==> src/rtl/adder_share_arbiter.sv <==
// adder_share_arbiter: round-robin scheduler sharing one 8-bit ripple adder among NREQ requesters.
// Operands are registered on grant; the sum is registered and returned tagged with the requester ID.
module adder8 (
    input  logic [7:0] inputA,
    input  logic [7:0] inputB,
    output logic [8:0] out
);
    logic [8:0] w_c;
    assign w_c[0] = 1'b0;
    for (genvar i = 0; i < 8; i++) begin : g_fa
        assign out[i]     = inputA[i] ^ inputB[i] ^ w_c[i];
        assign w_c[i + 1] = (inputA[i] & inputB[i]) | (w_c[i] & (inputA[i] ^ inputB[i]));
    end
    assign out[8] = w_c[8];
endmodule

module adder_share_arbiter #(
    parameter int NREQ = 4,
    parameter int IDW  = $clog2(NREQ)
) (
    input  logic              clk,
    input  logic              rst_n,
    input  logic [NREQ-1:0]   req_valid,
    output logic [NREQ-1:0]   req_ready,
    input  logic [NREQ*8-1:0] req_a,
    input  logic [NREQ*8-1:0] req_b,
    output logic              rsp_valid,
    input  logic              rsp_ready,
    output logic [8:0]        rsp_sum,
    output logic [IDW-1:0]    rsp_id,
    output logic              busy,
    output logic [15:0]       op_count
);
    typedef enum logic [1:0] {IDLE, CALC, RESP} state_t;

    state_t         r_state, w_next;
    logic [IDW-1:0] r_rr_ptr, r_cur_id, r_rsp_id, w_win, w_ptr_nxt;
    logic [7:0]     r_op_a, r_op_b;
    logic [8:0]     r_rsp_sum, w_sum;
    logic [15:0]    r_op_count;
    logic           w_found, w_grant;

    // Scan downward so the candidate closest to rr_ptr is the last one written and wins.
    always_comb begin
        w_found = 1'b0;
        w_win   = '0;
        for (int k = NREQ - 1; k >= 0; k--) begin
            if (req_valid[(int'(r_rr_ptr) + k) % NREQ]) begin
                w_found = 1'b1;
                w_win   = IDW'((int'(r_rr_ptr) + k) % NREQ);
            end
        end
    end

    assign w_grant   = (r_state == IDLE) && w_found;
    assign w_ptr_nxt = IDW'((int'(w_win) + 1) % NREQ);
    assign req_ready = (rst_n && w_grant) ? (NREQ'(1) << w_win) : '0;

    always_comb begin
        w_next = r_state;
        case (r_state)
            IDLE:    w_next = w_found ? CALC : IDLE;
            CALC:    w_next = RESP;
            RESP:    w_next = rsp_ready ? IDLE : RESP;
            default: w_next = IDLE;
        endcase
    end

    adder8 u_adder (.inputA(r_op_a), .inputB(r_op_b), .out(w_sum));

    always_ff @(posedge clk or negedge rst_n) begin
        if (!rst_n) begin
            r_state    <= IDLE;
            r_rr_ptr   <= '0;
            r_cur_id   <= '0;
            r_op_a     <= '0;
            r_op_b     <= '0;
            r_rsp_sum  <= '0;
            r_rsp_id   <= '0;
            r_op_count <= '0;
        end else begin
            r_state <= w_next;
            if (w_grant) begin
                r_op_a   <= req_a[8*w_win +: 8];
                r_op_b   <= req_b[8*w_win +: 8];
                r_cur_id <= w_win;
                r_rr_ptr <= w_ptr_nxt;
            end
            if (r_state == CALC) begin
                r_rsp_sum <= w_sum;
                r_rsp_id  <= r_cur_id;
            end
            if (r_state == RESP && rsp_ready)
                r_op_count <= r_op_count + 16'd1;
        end
    end

    assign rsp_valid = (r_state == RESP);
    assign busy      = (r_state != IDLE);
    assign rsp_sum   = r_rsp_sum;
    assign rsp_id    = r_rsp_id;
    assign op_count  = r_op_count;
endmodule

==> config.mk <==
export PLATFORM = asap7
export DESIGN_NAME = adder_share_arbiter
export DESIGN_NICKNAME = d
export VERILOG_FILES = /design/src/rtl/adder_share_arbiter.sv
export SDC_FILE = /design/constraint.sdc
export NUM_CORES = 1
export LEC_CHECK = 0
export ABC_AREA = 1
export BUFFER_PORTS_ARGS = -buffer_cell BUFx2_ASAP7_75t_R
export CAP_MARGIN = 20
export CORE_MARGIN = 1.5
export CORE_UTILIZATION = 59
export CORNER = TC
export DETAILED_ROUTE_END_ITERATION = 8
export PLACE_DENSITY = 0.88
export RECOVER_POWER = 25
export SKIP_CTS_REPAIR_TIMING = 1
export SYNTH_ARGS = -nofsm -noshare
export SYNTH_HDL_FRONTEND = slang
export SYNTH_SLANG_ARGS = --single-unit
==> constraint.sdc <==
# times in ps, capacitances in fF
create_clock -name clk -period 1183 [get_ports clk]
set_input_delay 236.6 -clock clk [delete_from_list [all_inputs] [get_ports clk]]
set_output_delay 236.6 -clock clk [all_outputs]
set_load 5 [all_outputs]
==> flow_summary.json, run 1 <==
{
  "min_period_over_period": 0.711,
  "wl_um": 1000,
  "layout_commonest_cell": "BUFx2",
  "syn2layout_area_growth_pct": 20.6,
  "fp.dieH_um": 12.5,
  "syn_avg_cell_area_um2": 0.129,
  "die_x_um": 12.5,
  "ys_top_cells_by_area": "DFFASRHQNx1, AOI21x1, NOR2x1, OAI21x1, INVx1",
  "rsz0062_at_grt": "no",
  "route.detailed.drc": 0,
  "ios": 104,
  "synth_cells": 409,
  "final_antenna_net_count": 0,
  "dieArea_um2": 156,
  "layout_setup_ws_ps": 342,
  "grt_busiest_layer": "M2",
  "seqPwrFrac": 0.214,
  "grt_pass1_vias": 3581,
  "via_per_inst": 6.01,
  "clock_skew_ps": 5.46,
  "finalNetCount": 632,
  "clkSinkCount": 49,
  "yosysUniqueCellTypes": 27,
  "worstSetupPathType": "in2out",
  "crit_fanout": 23,
  "syn-cell-area_um2": 53.0,
  "required_ps": 946,
  "yosysTopAreaCell": "DFFASRHQNx1",
  "fin_util": 0.736,
  "num_rows": 34,
  "core_um2": 86.8,
  "netSwitchingPower_w": 0.000231,
  "hold_viol_final": 0,
  "final_cell_area_um2": 63.9,
  "cts-buffers-inserted": 5,
  "use_m4": 0.0349,
  "ys_seq_area_frac": 0.351,
  "stdcell_count": 623,
  "grt.overflow.total": 0,
  "dr.pass1.iters": 4,
  "placed_area_um2": 63.0,
  "setup_violations": 0,
  "fin_tns_setup_ps": 0,
  "hp-class": "reg2reg",
  "drive_above_1_share": 0.279,
  "internal_power_w": 0.000195,
  "regArea_um2": 18.6,
  "cp-end-kind": "output port",
  "initial_core_util": 0.610,
  "switching_share": 0.542,
  "power_density_nw_per_um2": 6670,
  "portBuffers": 103,
  "vdd_drop_max_mv": 2.19,
  "grt_max_degree": 54,
  "cts_tree": "built",
  "clock_latency_ps": 56,
  "gp_congestion": 0.539,
  "vias": 3743,
  "dp_hpwl_um": 863,
  "wl_per_cell_um": 1.61,
  "p_clk_frac": 0.063,
  "dp_slack_ps": 344,
  "yosysTopAreaCellShare": 0.351,
  "status": "finished clean",
  "cts.path.max_buffers": 2,
  "grt_use_total": 0.0817,
  "crit_path_start_kind": "input port",
  "fmax_mhz": 1190,
  "yosysWarnings": 1,
  "layout_common_cells": "BUFx2, INVx1, NOR2x1",
  "fillers": 483,
  "power_leakage_nw": 41.4,
  "multi_input_area_um2": 28.3,
  "placedCellCount": 615,
  "arrival_ps": 604,
  "use_m3": 0.160,
  "max_cap_viol_count": 0,
  "cts_root_buf": "BUFx2",
  "grt_pass1_wl_um": 1680,
  "ys_seq_elements": 49,
  "slew_headroom": 0.269,
  "drt_iter0_drc": 75,
  "pwr-share-comb": 0.723,
  "path_clk_slew_ps": 41,
  "antenna_cells": 0,
  "slew_violations": 0,
  "htreeDepth": 2,
  "period_needed_ps": 841,
  "grt_use_m2": 0.181,
  "worst_pin_slew_ps": 234
}
## cells in the mapped netlist (all sizes together)
cell type  count
NAND2         10
AOI21         54
AO21          15
FA             7
TIEHI          1
NOR3           6
AND2          12
OAI21         39
BUF           14
NAND3         15
NOR2          66
DFFASRHQN     49
XOR2          13
AND3           3
AND4           3
OA21           3
OR3            1
INV           98
## area by class of cell
cell class	instances	share of cell area
Clock buffer	8	0.0132
Inverter	98	0.0698
Multi-Input combinational cell	247	0.443
Sequential cell	49	0.291
Tap cell	68	0.0310
Tie cell	49	0.0336
Timing Repair Buffer	104	0.119
## worst max-delay path, stage by stage
cell and delay, ps:
BUFx2 20, NAND2x2 12, OAI21x1 20, AND2x2 31, NOR2x1 12, INVx1 11, AOI21x1 26, NOR2x2 64
INVx4 50, AND3x4 52, AND3x1 32, BUFx2 30
## cell families (layout without fill, tap and decap cells)
| logic type | count (synthesis) | in the layout | share of synthesized area |
|---|---|---|---|
| AO/OA/AOI/OAI | 111 | 111 | 0.235 |
| XOR/XNOR | 13 | 13 | 0.0394 |
| adder cells (fa/ha/maj) | 7 | 7 | 0.0270 |
| buffers and inverters | 112 | 210 | 0.114 |
| flip-flops | 49 | 49 | 0.351 |
| other | 1 | 49 | 0.000826 |
| AND/OR/NAND/NOR | 116 | 116 | 0.232 |
## per-stage QoR
step                hold slack (ps)  total power (W)
finish                         66.7         0.000426
global route                   69.1         0.000446
CTS                            67.3         0.000428
detailed placement             69.9         0.000403
global placement               70.0         0.000395
floorplan                      68.2         0.000378
## state kept, by name (all words and copies together) (netlist names)
| name | cells |
|---|---|
| r_state | 2 |
| rsp_sum | 9 |
| op_count | 16 |
| r_op_a | 8 |
| r_op_b | 8 |
| rsp_id | 2 |
| r_cur_id | 2 |
| r_rr_ptr | 2 |
## power by group through the flow
stage | registers [W] | clock network (W) | logic (W)
2_1_floorplan | 0.0000896 | 0 | 0.000289
3_3_place_gp | 0.0000925 | 0 | 0.000303
3_5_place_dp | 0.0000931 | 0 | 0.000310
4_1_cts | 0.0000913 | 0.0000270 | 0.000310
5_1_grt | 0.0000923 | 0.0000284 | 0.000326
6_report | 0.0000912 | 0.0000268 | 0.000308
## layer usage
| layer | vias up | routed length (um) |
|---|---|---|
| M7 | - | 0 |
| M6 | 0 | 0 |
| M5 | 0 | 50 |
| M4 | 47 | 137 |
| M3 | 248 | 469 |
| M2 | 1966 | 344 |
| M1 | 1482 | - |
## worst paths after layout
kind | start | to | slack [ps] | cells after the start
min | rsp_sum[4] | rsp_sum[4] | 67 | 2
min in group asynchronous | rst_n | op_count[14] | 229 | 2
min reg2reg | rsp_sum[4] | rsp_sum[4] | 67 | 2
max reg2reg | r_rr_ptr[0] | r_op_a[6] | 662 | 11
max in group asynchronous | rst_n | r_op_b[0] | 901 | 2
max | req_valid[0] | req_ready[0] | 342 | 12
Note: power is estimated with default switching activity, not from simulation.
==> run 2, diff against run 1 <==
- CORE_UTILIZATION: 59 -> 55
- PLACE_DENSITY: 0.88 -> 0.83
- clock period: 1183 -> 803 ps (I/O delays scaled with it)
==> flow_summary.json, run 2 (synthesized netlist as in run 1, its figures left out) <==
{
  "crit_fanout": 22,
  "htreeDepth": 2,
  "slowest_stage": "DFFASRHQNx1",
  "rsz0062_at_grt": "no",
  "syn2layout_area_growth_pct": 20.5,
  "cpPeakStageDelay_ps": 125,
  "multi_input_area_um2": 28.3,
  "drt_iter0_drc": 102,
  "vdd_drop_max_mv": 3.12,
  "wl_um": 998,
  "layout_common_cells": "BUFx2, INVx1, NOR2x1",
  "netSwitchingPower_w": 0.000339,
  "cp-end-kind": "output port",
  "setup_violations": 0,
  "worstSetupPathType": "reg2out",
  "cp_top_family": "simple AND/OR/NAND/NOR gates",
  "via_per_inst": 5.96,
  "arrival_ps": 543,
  "final_antenna_net_count": 0,
  "required_ps": 642,
  "vias": 3722,
  "internal_power_w": 0.000282,
  "grt_max_degree": 54,
  "cp_num_buf_inv": 4,
  "slew_violations": 0,
  "worst_path_most_repeated_cell": "INVx4",
  "fin_util": 0.691,
  "pwr-share-comb": 0.727,
  "core_um2": 92.4,
  "cts_root_buf": "BUFx2",
  "cts.path.max_buffers": 2,
  "path_cells": "NAND2x1 > OAI21x1 > AND2x2 > NOR2x1 > INVx1 > AOI21x1 > NAND2x2 > INVx4 > NOR2x2 > INVx4 > AND4x1 > BUFx2",
  "wl_per_cell_um": 1.60,
  "power_density_nw_per_um2": 9730,
  "gp_congestion": 0.531,
  "layout_commonest_cell": "BUFx2",
  "clock_latency_ps": 58,
  "dr.pass1.iters": 3,
  "regArea_um2": 18.6,
  "largest_register_ffs": 16,
  "portBuffers": 103,
  "route.detailed.drc": 0,
  "clkSinkCount": 49,
  "fillers": 532,
  "placedCellCount": 617,
  "initial_core_util": 0.573,
  "path_clk_slew_ps": 44,
  "dp_slack_ps": 139,
  "worst_pin_slew_ps": 243,
  "layout_setup_ws_ps": 99.5,
  "finalNetCount": 632,
  "p_clk_frac": 0.057,
  "status": "finished clean",
  "fmax_mhz": 1420,
  "seqPwrFrac": 0.216,
  "drive_above_1_share": 0.279,
  "grt.overflow.total": 0,
  "grt_pass1_vias": 3605,
  "dp_hpwl_um": 845,
  "cts_tree": "built",
  "power_leakage_nw": 41.2,
  "max_cap_viol_count": 0,
  "hp-class": "reg2reg",
  "num_rows": 35,
  "crit_path_start_kind": "flip-flop",
  "ios": 104,
  "cts-buffers-inserted": 5,
  "period_needed_ps": 703,
  "total_power_w": 0.000621,
  "switching_share": 0.546,
  "grt_use_total": 0.0768,
  "clock_skew_ps": 6.17,
  "stdcell_count": 625,
  "hold_viol_final": 0,
  "dieArea_um2": 164,
  "grt_pass1_wl_um": 1700,
  "slew_headroom": 0.240,
  "antenna_cells": 0,
  "die_x_um": 12.8,
  "fin_tns_setup_ps": 0,
  "min_period_over_period": 0.876,
  "fp.dieH_um": 12.8
}
==> run 2: area by class of cell <==
| class | instances | area share |
|---|---|---|
| Clock buffer | 6 | 0.00891 |
| Tie cell | 49 | 0.0336 |
| Sequential cell | 49 | 0.291 |
| Multi-Input combinational cell | 247 | 0.443 |
| Tap cell | 70 | 0.0320 |
| Clock inverter | 2 | 0.00228 |
| Inverter | 98 | 0.0699 |
| Timing Repair Buffer | 104 | 0.119 |
==> run 2: worst register-to-register path: cells and delay by family, from the launching register on <==
| kind | cells | stage delay, ps |
|---|---|---|
| AOI/OAI and AO/OA | 5 | 171 |
| DFF | 1 | 125 |
| and+or+nand+nor | 5 | 141 |
| buffers and inverters | 2 | 66 |
==> run 2: final timing paths <==
path / slack [ps] / cells after the start / start / endpoint
worst max-delay path: 100 / 12 / r_rr_ptr[0] / req_ready[1]
worst min-delay path: 67 / 2 / rsp_sum[4] / rsp_sum[4]
worst max register to register: 296 / 12 / r_rr_ptr[0] / r_op_a[5]
worst min register to register: 67 / 2 / rsp_sum[4] / rsp_sum[4]
max in group asynchronous: 609 / 1 / rst_n / r_op_a[2]
min in group asynchronous: 135 / 1 / rst_n / op_count[15]
==> run 2: power by group through the flow <==
stage	Clock (W)	Sequential (W)	Combinational (W)
floorplan	0	0.000132	0.000426
global placement	0	0.000136	0.000449
detailed placement	0	0.000137	0.000454
CTS	0.0000361	0.000134	0.000455
global route	0.0000383	0.000136	0.000478
finish	0.0000357	0.000134	0.000451
==> run 2: per-stage QoR <==
step / hold WS (ps) / cell area (um2)
CTS: 67.5 / 63.8
floorplan: 68.2 / 55.1
global placement: 69.8 / 63.1
global route: 69.9 / 63.8
finish: 66.8 / 63.8
detailed placement: 70.1 / 63.1
==> run 2: per-layer routing <==
metal | vias up | track usage | routed length, um
M1 | 1482 | - | -
M2 | 1963 | 0.182 | 382
M3 | 233 | 0.140 | 447
M4 | 44 | 0.0310 | 120
M5 | 0 | 0.0251 | 48
M6 | 0 | 0 | 0
M7 | - | 0 | 0
==> run 3, diff against run 2 <==
- ABC_AREA: 1 -> default
- CORE_UTILIZATION: 55 -> 54
- PLACE_DENSITY: 0.83 -> 0.82
==> flow_summary.json, run 3 <==
{
  "power_density_nw_per_um2": 7440,
  "arrival_ps": 454,
  "hold_viol_final": 0,
  "largest_register_ffs": 16,
  "syn_avg_cell_area_um2": 0.144,
  "yosysTopAreaCellShare": 0.388,
  "grt.overflow.total": 0,
  "rsz0062_at_grt": "no",
  "fmax_mhz": 1630,
  "ys.flop_type": "DFFASRHQNx1",
  "worstSetupPathType": "in2out",
  "slew_violations": 0,
  "placed_area_um2": 57.2,
  "initial_core_util": 0.554,
  "cts-buffers-inserted": 5,
  "max_cap_viol_count": 0,
  "status": "finished clean",
  "wl_per_cell_um": 1.80,
  "power_leakage_nw": 36.8,
  "cp-startpoint": "req_valid[3]",
  "reg2reg_from": "r_op_b[0]",
  "core_um2": 86.3,
  "path_clk_slew_ps": 41,
  "min_period_over_period": 0.766,
  "final_cell_area_um2": 57.9,
  "yosysMostFrequentCell": "INVx1",
  "dr.pass1.iters": 4,
  "required_ps": 642,
  "portBuffers": 103,
  "yosysTopAreaCell": "DFFASRHQNx1",
  "synth_common_cells": "INVx1, DFFASRHQNx1, OA211x2, OA21x2, AO21x1",
  "ys_seq_area_frac": 0.388,
  "route.detailed.drc": 0,
  "vias": 3494,
  "die_x_um": 12.4,
  "drive_above_1_share": 0.467,
  "via_per_inst": 6.53,
  "cts.path.max_buffers": 2,
  "routedLengthm2_um": 351,
  "clkSinkCount": 49,
  "dieArea_um2": 154,
  "ys_async_sr_fraction": 1.00,
  "layout_common_cells": "BUFx2, INVx1, DFFASRHQNx1, TIEHIx1, OA211x2",
  "crit_path_start_kind": "input port",
  "grt_pass1_wl_um": 1560,
  "wl_um": 965,
  "htreeDepth": 2,
  "synth_cells": 333,
  "cp-end-kind": "output port",
  "num_rows": 34,
  "hp-start": "op_count[11]",
  "finalNetCount": 544,
  "slew_headroom": 0.286,
  "period_needed_ps": 615,
  "setup_violations": 0,
  "wl_m3_um": 425,
  "grt_use_total": 0.0773,
  "m4_length_um": 140,
  "clock_skew_ps": 6.38,
  "fp.dieH_um": 12.4,
  "grt_max_degree": 54,
  "ys_seq_elements": 49,
  "antenna_cells": 0,
  "final_antenna_net_count": 0,
  "ys_top_cells_by_area": "DFFASRHQNx1, OA211x2, OA31x2, OA21x2, INVx1",
  "layout_commonest_cell": "BUFx2",
  "ios": 104,
  "fillers": 469,
  "fin_tns_setup_ps": 0,
  "hp-class": "reg2reg",
  "syn2layout_area_growth_pct": 21.1,
  "syn-cell-area_um2": 47.8,
  "fin_hold_ws_ps": 59.9,
  "cts_tree": "built",
  "crit_fanout": 19,
  "worst_pin_slew_ps": 228,
  "grt_pass1_vias": 3274,
  "dp_hpwl_um": 809,
  "clock_latency_ps": 56,
  "gp_congestion": 0.540,
  "drt_iter0_drc": 148,
  "yosysUniqueCellTypes": 29,
  "vdd_drop_max_mv": 2.41,
  "cts_root_buf": "BUFx2",
  "yosysWarnings": 1
}
## run 3: changes by cell type after synthesis, moves of 14 or more
cell / previous run / this run
NAND3x1: 15 / 0
OA31x2: 0 / 16
OA21x2: 3 / 30
NOR2x1: 62 / 4
INVx1: 92 / 61
AOI21x1: 54 / 2
OA211x2: 0 / 34
AO221x1: 0 / 17
OAI21x1: 39 / 4
BUFx2: 5 / 19
## run 3: critical path, cell delays in order
cell	delay (ps)
BUFx2	19
INVx1	19
AND4x1	97
OR3x1	83
AND4x1	45
BUFx2	29
## run 3: layout make-up
type | count | area [um2] | share of cell area
clock buffers | 7 | 0.612 | 0.0106
well taps | 68 | 1.98 | 0.0342
flip-flops and latches | 49 | 18.6 | 0.321
clock inverters | 1 | 0.0729 | 0.00126
multi-input cells | 195 | 24.2 | 0.418
inverters | 62 | 2.76 | 0.0476
tie cells | 49 | 2.14 | 0.0370
repair buffers | 104 | 7.60 | 0.131
## run 3: path summary, 6_finish.rpt
kind	slack (ps)	end	cells after the start
max	188	req_ready[0]	6
min	60	op_count[11]	1
max reg2reg	348	rsp_sum[7]	16
min reg2reg	60	op_count[11]	1
max in group asynchronous	613	op_count[8]	1
min in group asynchronous	142	op_count[12]	1
## run 3: layer usage
metal	vias to the layer above	track usage	share of wire
M1	1363	-	-
M2	1842	0.177	0.36
M3	244	0.142	0.44
M4	45	0.0356	0.15
M5	0	0.0275	0.050
M6	0	0	0
M7	-	0	0
## run 3: logic make-up after synthesis
group / after synthesis / synth area share
xor gates and xnor gates: 13 / 0.0436
AOI/OAI and AO/OA: 126 / 0.334
adders and majority gates: 7 / 0.0299
other: 1 / 0.000915
and+or+nand+nor: 49 / 0.0988
DFF: 49 / 0.388
buffers and inverters: 88 / 0.105
## run 3: power by group
part	leakage (nW)	internal, W	switching, W
sequential	8.72	0.000116	0.0000203
combinational	27.3	0.000117	0.000144
clock	0.725	0.0000123	0.0000211
total	36.8	0.000246	0.000185
## run 3: through the flow
stage	instances	total power (W)	utilization	setup WS (ps)
finish	535	0.000431	0.672	188
global route	535	0.000449	0.672	177
CTS	535	0.000433	0.672	189
detailed placement	527	0.000402	0.664	189
global placement	527	0.000397	0.664	195
floorplan	381	0.000371	-	287
